==> config.mk <==
export PLATFORM = asap7
export DESIGN_NAME = button_conditioner
export DESIGN_NICKNAME = d
export VERILOG_FILES = /design/src/rtl/button_conditioner.sv
export SDC_FILE = /design/constraint.sdc
export NUM_CORES = 1
export LEC_CHECK = 0
export BUFFER_PORTS_ARGS = -buffer_cell BUFx2_ASAP7_75t_R
export CORE_MARGIN = 2.5
export CORE_UTILIZATION = 50
export CORNER = TC
export CTS_CLUSTER_DIAMETER = 10
export DETAILED_ROUTE_END_ITERATION = 10
export GPL_TIMING_DRIVEN = 0
export HOLD_SLACK_MARGIN = 5.0
export PLACE_DENSITY = 0.78
export SLEW_MARGIN = 30
export SYNTH_ARGS = -nofsm -noshare
export SYNTH_HDL_FRONTEND = slang
export SYNTH_SLANG_ARGS = --single-unit
==> constraint.sdc <==
# times in ps, capacitances in fF
create_clock -name CLK -period 655 [get_ports CLK]
set_input_delay 131 -clock CLK [delete_from_list [all_inputs] [get_ports CLK]]
set_output_delay 131 -clock CLK [all_outputs]
set_load 2 [all_outputs]
==> src/rtl/button_conditioner.sv <==
// ============================================================================
// button_conditioner
//   Debounces raw pushbuttons into clean levels and one-cycle press pulses,
//   with optional hold-to-auto-repeat per channel. Timing advances on CE only.
//   Revision: 1.0
// ============================================================================
`default_nettype none

module button_conditioner #(
  parameter int             N               = 3,
  parameter int             DEBOUNCE_CYCLES = 20000,
  parameter int             REPEAT_DELAY    = 500000,
  parameter int             REPEAT_PERIOD   = 100000,
  parameter logic [N-1:0]   REPEAT_MASK     = 3'b100
) (
  input  logic         CLK,
  input  logic         CLR,
  input  logic         CE,
  input  logic [N-1:0] BTN_RAW,
  output logic [N-1:0] BTN_LEVEL,
  output logic [N-1:0] BTN_PULSE
);

  localparam int c_DBW  = $clog2(DEBOUNCE_CYCLES + 1);
  localparam int c_RMAX = (REPEAT_DELAY > REPEAT_PERIOD) ? REPEAT_DELAY : REPEAT_PERIOD;
  localparam int c_RCW  = $clog2(c_RMAX + 1);

  // Terminal values: a count sitting at these reaches the target on this CE cycle.
  localparam logic [c_DBW-1:0] c_DB_LAST = c_DBW'(DEBOUNCE_CYCLES - 1);
  localparam logic [c_RCW-1:0] c_RD_LAST = c_RCW'(REPEAT_DELAY - 1);
  localparam logic [c_RCW-1:0] c_RP_LAST = c_RCW'(REPEAT_PERIOD - 1);

  typedef enum logic [1:0] {
    S_IDLE   = 2'd0,
    S_HOLD   = 2'd1,
    S_REPEAT = 2'd2
  } state_t;

  logic [N-1:0] r_s1;
  logic [N-1:0] r_s2;

  // Synchronizer runs every cycle so CE gating never stretches metastability windows.
  always_ff @(posedge CLK) begin
    if (CLR) begin
      r_s1 <= '0;
      r_s2 <= '0;
    end else begin
      r_s1 <= BTN_RAW;
      r_s2 <= r_s1;
    end
  end

  for (genvar i = 0; i < N; i++) begin : g_ch
    logic [c_DBW-1:0] r_cnt;
    logic             r_lvl;
    logic             r_pls;
    logic [c_RCW-1:0] r_rcnt;
    logic [c_RCW-1:0] w_rcnt_nxt;
    state_t           r_state;
    state_t           w_state_nxt;
    logic             w_pls_nxt;
    logic             w_accept;
    logic             w_rise;
    logic             w_fall;

    assign w_accept = CE && (r_s2[i] != r_lvl) && (r_cnt == c_DB_LAST);
    assign w_rise   = w_accept && !r_lvl;
    assign w_fall   = w_accept &&  r_lvl;

    always_ff @(posedge CLK) begin
      if (CLR) begin
        r_cnt <= '0;
        r_lvl <= 1'b0;
      end else if (CE) begin
        if (r_s2[i] != r_lvl) begin
          if (r_cnt == c_DB_LAST) begin
            r_lvl <= r_s2[i];
            r_cnt <= '0;
          end else begin
            r_cnt <= r_cnt + 1'b1;
          end
        end else begin
          r_cnt <= '0;
        end
      end
    end

    always_ff @(posedge CLK) begin
      if (CLR) begin
        r_state <= S_IDLE;
        r_rcnt  <= '0;
        r_pls   <= 1'b0;
      end else if (CE) begin
        r_state <= w_state_nxt;
        r_rcnt  <= w_rcnt_nxt;
        r_pls   <= w_pls_nxt;
      end else begin
        r_pls   <= 1'b0;
      end
    end

    // Release is checked first so it wins over a repeat falling due the same cycle.
    always_comb begin
      w_state_nxt = r_state;
      w_rcnt_nxt  = r_rcnt;
      w_pls_nxt   = 1'b0;
      case (r_state)
        S_IDLE: begin
          if (w_rise) begin
            w_pls_nxt   = 1'b1;
            w_rcnt_nxt  = '0;
            w_state_nxt = S_HOLD;
          end
        end
        S_HOLD: begin
          if (w_fall) begin
            w_rcnt_nxt  = '0;
            w_state_nxt = S_IDLE;
          end else if (REPEAT_MASK[i]) begin
            if (r_rcnt == c_RD_LAST) begin
              w_pls_nxt   = 1'b1;
              w_rcnt_nxt  = '0;
              w_state_nxt = S_REPEAT;
            end else begin
              w_rcnt_nxt  = r_rcnt + 1'b1;
            end
          end
        end
        S_REPEAT: begin
          if (w_fall) begin
            w_rcnt_nxt  = '0;
            w_state_nxt = S_IDLE;
          end else if (r_rcnt == c_RP_LAST) begin
            w_pls_nxt   = 1'b1;
            w_rcnt_nxt  = '0;
          end else begin
            w_rcnt_nxt  = r_rcnt + 1'b1;
          end
        end
        default: begin
          w_rcnt_nxt  = '0;
          w_state_nxt = S_IDLE;
        end
      endcase
    end

    assign BTN_LEVEL[i] = r_lvl;
    assign BTN_PULSE[i] = r_pls;
  end

endmodule

`default_nettype wire

==> summary.txt, run 1 <==
Status
  • Status: finished, final reports clean

Setup path
  • CP top delay family: simple AND/OR/NAND/NOR gates
  • Critical Path Source: g_ch[2].r_rcnt[1]$_SDFFE_PP0P_
  • CP required: 706 ps
  • Startpoint Class: flip-flop
  • Worst R2R End: g_ch[2].r_rcnt[18]$_SDFFE_PP0P_
  • CP cell instances: OR5x1 > BUFx3 > OR4x2 > OR4x2 > OR2x2 > OR5x1 > OAI21x1
  • Reg2Reg Depth: 7
  • CP Buf/Inv Count: 1
  • Worst r2r src: g_ch[2].r_rcnt[1]$_SDFFE_PP0P_
  • Crit. End Element: flip-flop
  • Crit-path slowest cell: DFFHQNx1
  • Crit path DAT: 429 ps
  • Reg2reg setup slack: 277 ps
  • Slowest Stage Delay on Critical Path: 73 ps
  • CP Class: flip-flop to flip-flop
  • Max Fanout on Critical Path: 7

Placement
  • Gp weighted congestion: 0.5624
  • Area after DPL: 66.27 um^2
  • Detailed Place HPWL: 812 um
  • PortBufs: 11

GRT
  • M3 Usage GRT: 10.28%
  • Total grt overflow: 0
  • Vias in the first global route: 4124
  • Gr busiest metal: M2
  • Largest net degree at the start of global routing: 15
  • GRT Total Usage: 5.099%
  • GR Util M4: 1.161%
  • M2 Usage GRT: 11.35%
  • First-pass GRT wire length: 1.818 mm

Routing
  • WL final: 1.084 mm
  • DR vias/cell: 7.258
  • WL M3: 543 um
  • M2 wire length: 441 um
  • First-pass DRT Iterations: 3
  • Vias: 4362
  • DRT iter0 DRCs: 79
  • M4 wire length: 70 um
  • DR DRC count: 0
  • DR WL/cell: 1.804 um
  • DRT antenna net count: 0

Pwr
  • Peak VDD IR: 0.001727 V
  • Sw Pwr: 64.34 uW
  • Combinational group share of total power: 5.5%
  • Pwr Total: 264.4 uW
  • PD cells: 3874 nW/um^2
  • Share of power burned in registers: 55.3%
  • Clock share of power: 39.1%
  • Internal Pwr Total: 200.0 uW
  • Leak: 0.06042 uW
  • Net Sw Frac: 24.34%

Final layout
  • Utilization after layout: 56.53%
  • Proportion of layout cells with a drive suffix above 1: 27.64%
  • Nets: 522
  • Filler instances: 608
  • Synth-to-Final Area Change: 8.107%
  • Fin area: 68.25 um^2
  • ANT cells: 0

Run
  • Max-cap violations: 0

Floorplanning
  • Std-Cell Rows: 40
  • IO Pins: 12
  • Die Wd: 16.24 um
  • Die area: 263.6 um^2
  • DIE HEIGHT: 16.24 um
  • Initial Util: 52.29%
  • Core Area: 120.7 um^2

Timing
  • Final worst path period need: 378.0 ps
  • Skew final: 4.735 ps
  • RSZ-0062 raised after global routing: no
  • Fmax: 2645 MHz
  • Slew Viols, Final: 0
  • Hold Violations, Final: 0
  • Final setup viols: 0
  • Worst-Margin Slew: 83.48 ps
  • Setup_tns: 0 ps
  • Crit share post-route: 57.71%
  • Worst slew margin: 73.91%

Clocking
  • Max clock buf depth: 2
  • TritonCTS buffer count: 9
  • Clock Latency Late Sink: 65 ps
  • Clock Pin Slew Worst Setup and Hold Paths: 26 ps
  • Clock sink count: 80
  • Cts hold-fix bufs: 0
  • CTS tree: built
  • Post_cts resized: 0
  • Postcts setup bufs: 0
  • Root buf cell: BUFx4
  • H-tree Lvls: 3

Logic synthesis
  • Mapped cell area: 63.13 um^2
  • Mapped Cells: 494
  • Mean post-synth cell area: 0.1278 um^2
  • Synth warn: 1
  • Sequential area share after synthesis: 36.95%
  • Distinct cells, synth: 32
  • Yosys reg bits: 80
  • Synthesized Nets: 500

Min path
  • Worst Hold Depth: 1
  • Hold Crit Start: r_s1[2]$_SDFF_PP0_
  • Hold EP: r_s2[2]$_SDFF_PP0_
  • Hold crit path type: flip-flop to flip-flop
-- stage by stage --
step                      cells  hold WS (ps)  setup slack, ps
after floorplan             494         48.86            294.4
after global placement      585         49.37            245.4
after detailed placement    585         49.64            243.1
after CTS                   601         48.35            279.2
after global routing        601         50.71            269.0
final                       601         48.54            277.0
-- logic make-up (layout without fill, tap and decap cells) --
family / count (synthesis) / after routing / synth area share (%)
AO/OA/AOI/OAI: 107 / 107 / 21.27
XOR/XNOR: 13 / 13 / 3.303
buffers and inverters: 78 / 105 / 6.443
flip-flops: 80 / 80 / 36.95
AND/OR/NAND/NOR: 216 / 216 / 32.03
-- Yosys cell counts --
master | number | area, um^2
NOR2x1 | 23 | 2.012
AND5x1 | 2 | 0.2333
AND4x1 | 11 | 1.123
OAI22x1 | 2 | 0.2916
OA21x2 | 13 | 1.327
XNOR2x2 | 7 | 1.123
OR3x1 | 32 | 2.799
OR5x1 | 16 | 1.866
NAND2x1 | 34 | 2.974
AO21x1 | 24 | 2.100
NOR3x1 | 2 | 0.3208
INVx1 | 57 | 2.493
AOI22x1 | 1 | 0.1458
AOI21x1 | 15 | 1.750
DFFHQNx1 | 80 | 23.33
AO31x2 | 5 | 1.166
OR4x2 | 2 | 0.2333
AOI211x1 | 3 | 0.5249
OA211x2 | 7 | 0.8165
AND2x2 | 24 | 2.100
OAI21x1 | 21 | 2.449
XOR2x2 | 6 | 0.9623
BUFx3 | 3 | 0.2624
AND3x1 | 27 | 2.362
BUFx2 | 18 | 1.312
OR2x2 | 21 | 1.837
OA22x2 | 2 | 0.2916
AO22x1 | 1 | 0.1312
AO32x1 | 4 | 0.4666
NAND3x1 | 2 | 0.3208
OA31x2 | 9 | 1.968
OR4x1 | 20 | 2.041
-- placed cells by master (no fill, tap or decap), types with 9 or more instances in the layout --
cell,Yosys,routed
OR5x1,16,16
INVx1,57,57
OA31x2,9,9
AND3x1,27,27
AOI21x1,15,15
AO21x1,24,24
OR3x1,32,32
DFFHQNx1,80,80
BUFx2,18,29
AND4x1,11,11
OAI21x1,21,21
OA21x2,13,13
NOR2x1,23,23
AND2x2,24,24
OR2x2,21,21
NAND2x1,34,34
OR4x1,20,20
BUFx4,0,9
-- layer usage --
metal / up-vias / share of wire (%)
M6: 0 / 0
M3: 168 / 50
M4: 20 / 6.5
M2: 2395 / 41
M7: - / 0
M5: 0 / 2.6
M1: 1779 / -
-- power by group through the flow --
stage                     Combinational (uW)  Clock (uW)  Sequential, uW
after global placement                  14.5           0             153
after global routing                    15.3         110             146
after detailed placement                14.6           0             153
after CTS                               14.7         105             146
final                                   14.6         103             146
after floorplan                         12.1           0             152
-- sequential cells by signal (all words and copies together), names as in the netlist --
signal	count
g_ch.r_rcnt	19
g_ch.r_pls	3
g_ch.r_state	4
r_s1	3
g_ch.r_cnt	45
r_s2	3
g_ch.r_lvl	3
-- worst max path at each step --
stage	to	depth (start not counted)
6_report	g_ch[2].r_rcnt[18]$_SDFFE_PP0P_	7
5_1_grt	g_ch[2].r_rcnt[18]$_SDFFE_PP0P_	7
4_1_cts	g_ch[2].r_rcnt[18]$_SDFFE_PP0P_	7
3_5_place_dp	g_ch[0].r_cnt[7]$_SDFFE_PP0P_	7
3_3_place_gp	g_ch[0].r_cnt[7]$_SDFFE_PP0P_	7
2_1_floorplan	g_ch[2].r_rcnt[18]$_SDFFE_PP0P_	7
-- layout make-up --
type,count,area (um^2),area share [%]
buffer,21,1.575,2.307
clock buffer,12,1.589,2.329
clock inverter,4,0.3937,0.5768
inverter,57,2.493,3.653
multi-input combinational,336,35.74,52.36
sequential,80,23.33,34.18
tap,80,2.333,3.418
timing repair buffer,11,0.8019,1.175
-- worst reg2reg max path, delay by kind of cell (launching register included) --
kind	cells	stage delay [ps]
flip-flops	1	73
AND/OR/NAND/NOR	5	256
buffers and inverters	1	27
AO/OA/AOI/OAI	1	10
Note: power is estimated with default switching activity, not from simulation.
==> inputs of run 2 (changes only) <==
ABC_AREA = 1   (was unset)
clock period = 350 ps   (was 655 ps; I/O delays follow)
==> summary.txt, run 2 <==
Clocking
  • TritonCTS buffer count: 9
  • Postcts setup bufs: 0
  • Clock Latency Late Sink: 65 ps
  • CTS tree: built
  • Post_cts resized: 0
  • Clock sink count: 80
  • Max clock buf depth: 2
  • Cts hold-fix bufs: 0
  • Root buf cell: BUFx4
  • Clock Pin Slew Worst Setup and Hold Paths: 26 ps
  • H-tree Lvls: 3

Logic synthesis
  • Synthesized Nets: 581
  • Distinct cells, synth: 31
  • Mapped Cells: 575
  • Synth top area cells: DFFHQNx1 (35%), NAND2x1 (14%), NOR2x1 (8.2%), AOI21x1 (7.1%), AND3x1 (5.3%)
  • Synth cell count leaders: NAND2x1 (105), DFFHQNx1 (80), INVx1 (79)
  • Mean post-synth cell area: 0.1174 um^2
  • Top-count cell post-synth: NAND2x1
  • Mapped cell area: 67.51 um^2
  • Ys async rst share: 0%
  • Leading area contributor after synthesis: DFFHQNx1
  • Top cell type's share of synthesized area: 34.56%
  • Top FF cell, synth: DFFHQNx1
  • Sequential area share after synthesis: 34.56%
  • Yosys reg bits: 80
  • Synth warn: 1

Final layout
  • Utilization after layout: 55.66%
  • Top flop regs: g_ch.r_cnt (45), g_ch.r_rcnt (19), g_ch.r_state (4)
  • Nets: 601
  • Max FFs per register: 45
  • Commonest non-fill, non-tap cell in the layout: NAND2x1
  • Proportion of layout cells with a drive suffix above 1: 16.50%
  • Fin area: 72.94 um^2
  • Most frequent cells in the layout: NAND2x1 (105), DFFHQNx1 (80), INVx1 (79)
  • ANT cells: 0
  • Synth-to-Final Area Change: 8.057%
  • Largest Register: g_ch.r_cnt

Placement
  • PortBufs: 9
  • Setup WS pre-CTS: 17.57 ps
  • Area after DPL: 70.61 um^2
  • Gp weighted congestion: 0.5476
  • Detailed Place HPWL: 895.4 um

Floorplanning
  • Die area: 276.2 um^2
  • Initial Util: 51.51%
  • Core Area: 131.0 um^2
  • IO Pins: 12
  • DIE HEIGHT: 16.62 um
  • Std-Cell Rows: 42
  • Die Wd: 16.62 um

Timing
  • Worst slew margin: 78.10%
  • Worst-Margin Slew: 70.09 ps
  • Fmax: 3008 MHz
  • RSZ-0062 raised after global routing: no
  • Setup_tns: 0 ps
  • Skew final: 4.285 ps
  • Final setup viols: 0
  • Slew Viols, Final: 0
  • Final worst path period need: 332.4 ps
  • Crit share post-route: 94.97%
  • Worst setup margin: 17.60 ps
  • Hold Violations, Final: 0

GRT
  • Vias in the first global route: 4449
  • First-pass GRT wire length: 1.969 mm
  • Total grt overflow: 0
  • GRT Total Usage: 5.238%
  • Largest net degree at the start of global routing: 15

Setup path
  • Max Fanout on Critical Path: 10
  • CP Class: flip-flop to flip-flop
  • Reg2Reg Depth: 9
  • Crit path DAT: 386 ps
  • Startpoint Class: flip-flop
  • Worst r2r src: g_ch[2].r_cnt[1]$_SDFFE_PP0P_
  • CP required: 403 ps
  • Reg2reg setup slack: 18 ps
  • Worst R2R End: g_ch[2].r_rcnt[10]$_SDFFE_PP0P_
  • Crit. End Element: flip-flop
  • Critical Path Source: g_ch[2].r_cnt[1]$_SDFFE_PP0P_

Routing
  • First-pass DRT Iterations: 3
  • DR vias/cell: 6.513
  • Vias: 4455
  • DR DRC count: 0
  • DR WL/cell: 1.702 um
  • DRT iter0 DRCs: 73
  • DRT antenna net count: 0
  • WL final: 1.164 mm

Min path
  • Hold crit path type: input pin to flip-flop
  • Worst Hold Depth: 2
  • Hold Crit Start: BTN_RAW[1]
  • Hold EP: r_s1[1]$_SDFF_PP0_

Pwr
  • Peak VDD IR: 0.003308 V
  • Leak: 0.06264 uW
  • PD cells: 7410 nW/um^2

Run
  • Max-cap violations: 0

Status
  • Status: finished, final reports clean
[run 2: kinds of logic after synthesis]
logic type      count (synthesis)  share of synthesized area, %
simple gates                  292                         40.45
xor+xnor                        7                         1.663
buf+inv                       101                         7.667
flops                          80                         34.56
compound gates                 95                         15.66
[run 2: area by class of cell]
type	instances	area, um^2
repair buffers	9	0.6561
multi-input cells	394	39.00
well taps	84	2.449
plain buffers	19	1.545
fillers	717	58.10
flip-flops and latches	80	23.33
inverters	82	3.630
clock buffers	12	1.997
clock inverters	4	0.3353
[run 2: routing by layer]
layer | GRT usage, % | vias up | routed length (um)
M7 | 0 | - | 0
M5 | 1.692 | 0 | 27
M4 | 1.475 | 22 | 69
M2 | 10.85 | 2412 | 455
M3 | 11.20 | 139 | 613
M1 | - | 1882 | -
M6 | 0 | 0 | 0
[run 2: worst max-delay path, cell delays in order, from the launching register on]
cell	delay, ps
DFFHQNx1	66
NOR2x1	26
NAND2x1	37
NOR3x2	35
AOI21x1	24
NAND2x1	25
AOI21x1	39
BUFx6f	36
NAND2x1	13
AOI21x1	13
[run 2: worst max-delay path by stage]
| stage | to | slack [ps] | cells after the start |
|---|---|---|---|
| final | g_ch[2].r_rcnt[10]$_SDFFE_PP0P_ | 18 | 9 |
| after global routing | g_ch[2].r_rcnt[10]$_SDFFE_PP0P_ | 6 | 11 |
| after CTS | g_ch[2].r_rcnt[10]$_SDFFE_PP0P_ | 18 | 9 |
| after detailed placement | g_ch[2].r_rcnt[10]$_SDFFE_PP0P_ | 18 | 11 |
| after global placement | g_ch[2].r_rcnt[12]$_SDFFE_PP0P_ | 22 | 11 |
| after floorplan | g_ch[2].r_rcnt[15]$_SDFFE_PP0P_ | 44 | 11 |
[run 2: power breakdown]
group	internal [uW]	total [uW]	switching, uW
clock	120	223	103
sequential	272	275	2.80
combinational	12.7	42.5	29.7
total	405	541	135
[run 2: stage by stage]
stage	total power (uW)	cells	hold WS (ps)
after floorplan	322.7	575	48.86
after global placement	328.3	668	48.95
after detailed placement	329.0	668	49.24
after CTS	541.9	684	19.32
after global routing	553.0	684	16.26
final	540.5	684	21.08
==> inputs of run 3 (changes only) <==
PLACE_DENSITY = 0.68   (was 0.78)
==> summary.txt, run 3 (synthesis results as in run 2) <==
Setup path
  • CP cell instances: INVx2 > NAND2x2 > NOR2x2 > NAND2x2 > NOR3x2 > AOI21x1 > NAND2x2 > AOI21x1 > BUFx6f > NAND2x1 > AOI21x1
  • CP required: 401 ps
  • Slowest Stage Delay on Critical Path: 71 ps
  • Reg2reg setup slack: 19 ps
  • CP top delay family: simple AND/OR/NAND/NOR gates
  • Startpoint Class: flip-flop
  • Critical Path Source: g_ch[2].r_cnt[9]$_SDFFE_PP0P_
  • Reg2Reg Depth: 11
  • Crit path DAT: 382 ps
  • Crit-path slowest cell: DFFHQNx1
  • CP Buf/Inv Count: 2
  • CP Class: flip-flop to flip-flop
  • CP Depth: 11
  • Max Fanout on Critical Path: 10
  • Worst r2r src: g_ch[2].r_cnt[9]$_SDFFE_PP0P_
  • Crit. End Element: flip-flop

GRT
  • Total grt overflow: 0
  • Vias in the first global route: 4289
  • First-pass GRT wire length: 1.882 mm
  • GRT Total Usage: 5.025%
  • Largest net degree at the start of global routing: 14

Routing
  • DR DRC count: 0
  • WL final: 1.124 mm
  • DRT iter0 DRCs: 70
  • First-pass DRT Iterations: 2
  • DR vias/cell: 6.522
  • DR WL/cell: 1.643 um
  • DRT antenna net count: 0
  • Vias: 4461

Timing
  • Worst setup margin: 19.27 ps
  • Crit share post-route: 94.50%
  • Final setup viols: 0
  • Slew Viols, Final: 0
  • Final worst path period need: 330.7 ps
  • Fmax: 3024 MHz
  • Setup_tns: 0 ps
  • Worst-Margin Slew: 68.70 ps
  • RSZ-0062 raised after global routing: no
  • Worst slew margin: 78.53%
  • Skew final: 5.091 ps
  • Hold Violations, Final: 0
  • Hold Slack: 22.44 ps

Min path
  • Worst Hold Depth: 2
  • Hold Crit Start: BTN_RAW[2]
  • Hold crit path type: input pin to flip-flop

Final layout
  • Max FFs per register: 45
  • Multi-input logic area: 39.00 um^2
  • Nets: 601
  • Most frequent cells in the layout: NAND2x1 (105), DFFHQNx1 (80), INVx1 (79)
  • Synth-to-Final Area Change: 7.906%
  • Commonest non-fill, non-tap cell in the layout: NAND2x1
  • ANT cells: 0
  • Largest Register: g_ch.r_cnt
  • Storage element area: 23.33 um^2
  • Top flop regs: g_ch.r_cnt (45), g_ch.r_rcnt (19), g_ch.r_state (4)
  • Final cell count without fillers: 684
  • Proportion of layout cells with a drive suffix above 1: 16.50%
  • Filler instances: 732

Placement
  • Detailed Place HPWL: 871.7 um
  • Gp weighted congestion: 0.5389
  • PortBufs: 9
  • Setup WS pre-CTS: 16.97 ps
  • Placed Cells: 668

Clocking
  • Cts hold-fix bufs: 0
  • Root buf cell: BUFx4
  • CTS tree: built
  • Postcts setup bufs: 0
  • Clock Pin Slew Worst Setup and Hold Paths: 25 ps
  • TritonCTS buffer count: 9
  • Clock Latency Late Sink: 65 ps
  • H-tree Lvls: 3
  • Post_cts resized: 0
  • Clock sink count: 80
  • Max clock buf depth: 2

Floorplanning
  • Initial Util: 51.51%
  • Core Area: 131.0 um^2
  • Die Wd: 16.62 um
  • Die area: 276.2 um^2
  • DIE HEIGHT: 16.62 um
  • Std-Cell Rows: 42
  • IO Pins: 12

Status
  • Status: finished, final reports clean

Pwr
  • PD cells: 7292 nW/um^2
  • Peak VDD IR: 0.002176 V
  • Leak: 0.06244 uW

Run
  • Max-cap violations: 0
## run 3: changes by cell type in the layout (fill, tap and decap cells not counted), sizes merged
cell,delta
BUF,+2
INV,-2
## run 3: through the flow
step           power (uW)  area (um^2)  util, %
2_1_floorplan       322.7        67.51        -
3_3_place_gp        328.9        70.61    53.88
3_5_place_dp        329.4        70.61    53.88
4_1_cts             534.1        72.84    55.59
5_1_grt             544.9        72.84    55.59
6_report            531.2        72.84    55.59
## run 3: final timing paths
kind	end
worst max-delay path	g_ch[2].r_rcnt[15]$_SDFFE_PP0P_
worst min-delay path	r_s1[2]$_SDFF_PP0_
worst max register to register	g_ch[2].r_rcnt[15]$_SDFFE_PP0P_
worst min register to register	r_s2[1]$_SDFF_PP0_
## run 3: area by class of cell
cell class	instances	area share [%]
multi-input combinational	394	53.54
sequential	80	32.03
inverter	82	4.984
tap	84	3.363
clock buffer	14	2.862
buffer	19	2.122
timing repair buffer	9	0.9007
clock inverter	2	0.2002
## run 3: metal layers
layer  track usage, %  routed length, um
M5              1.562                 23
M2              11.28                496
M6                  0                  0
M3              10.24                555
M4              1.166                 48
M7                  0                  0
## run 3: power breakdown
group	leakage [uW]	internal [uW]	switching [uW]
logic	0.0419	12.7	29.6
registers	0.0176	272	2.86
clock network	0.00300	118	96.1
total	0.0624	403	129
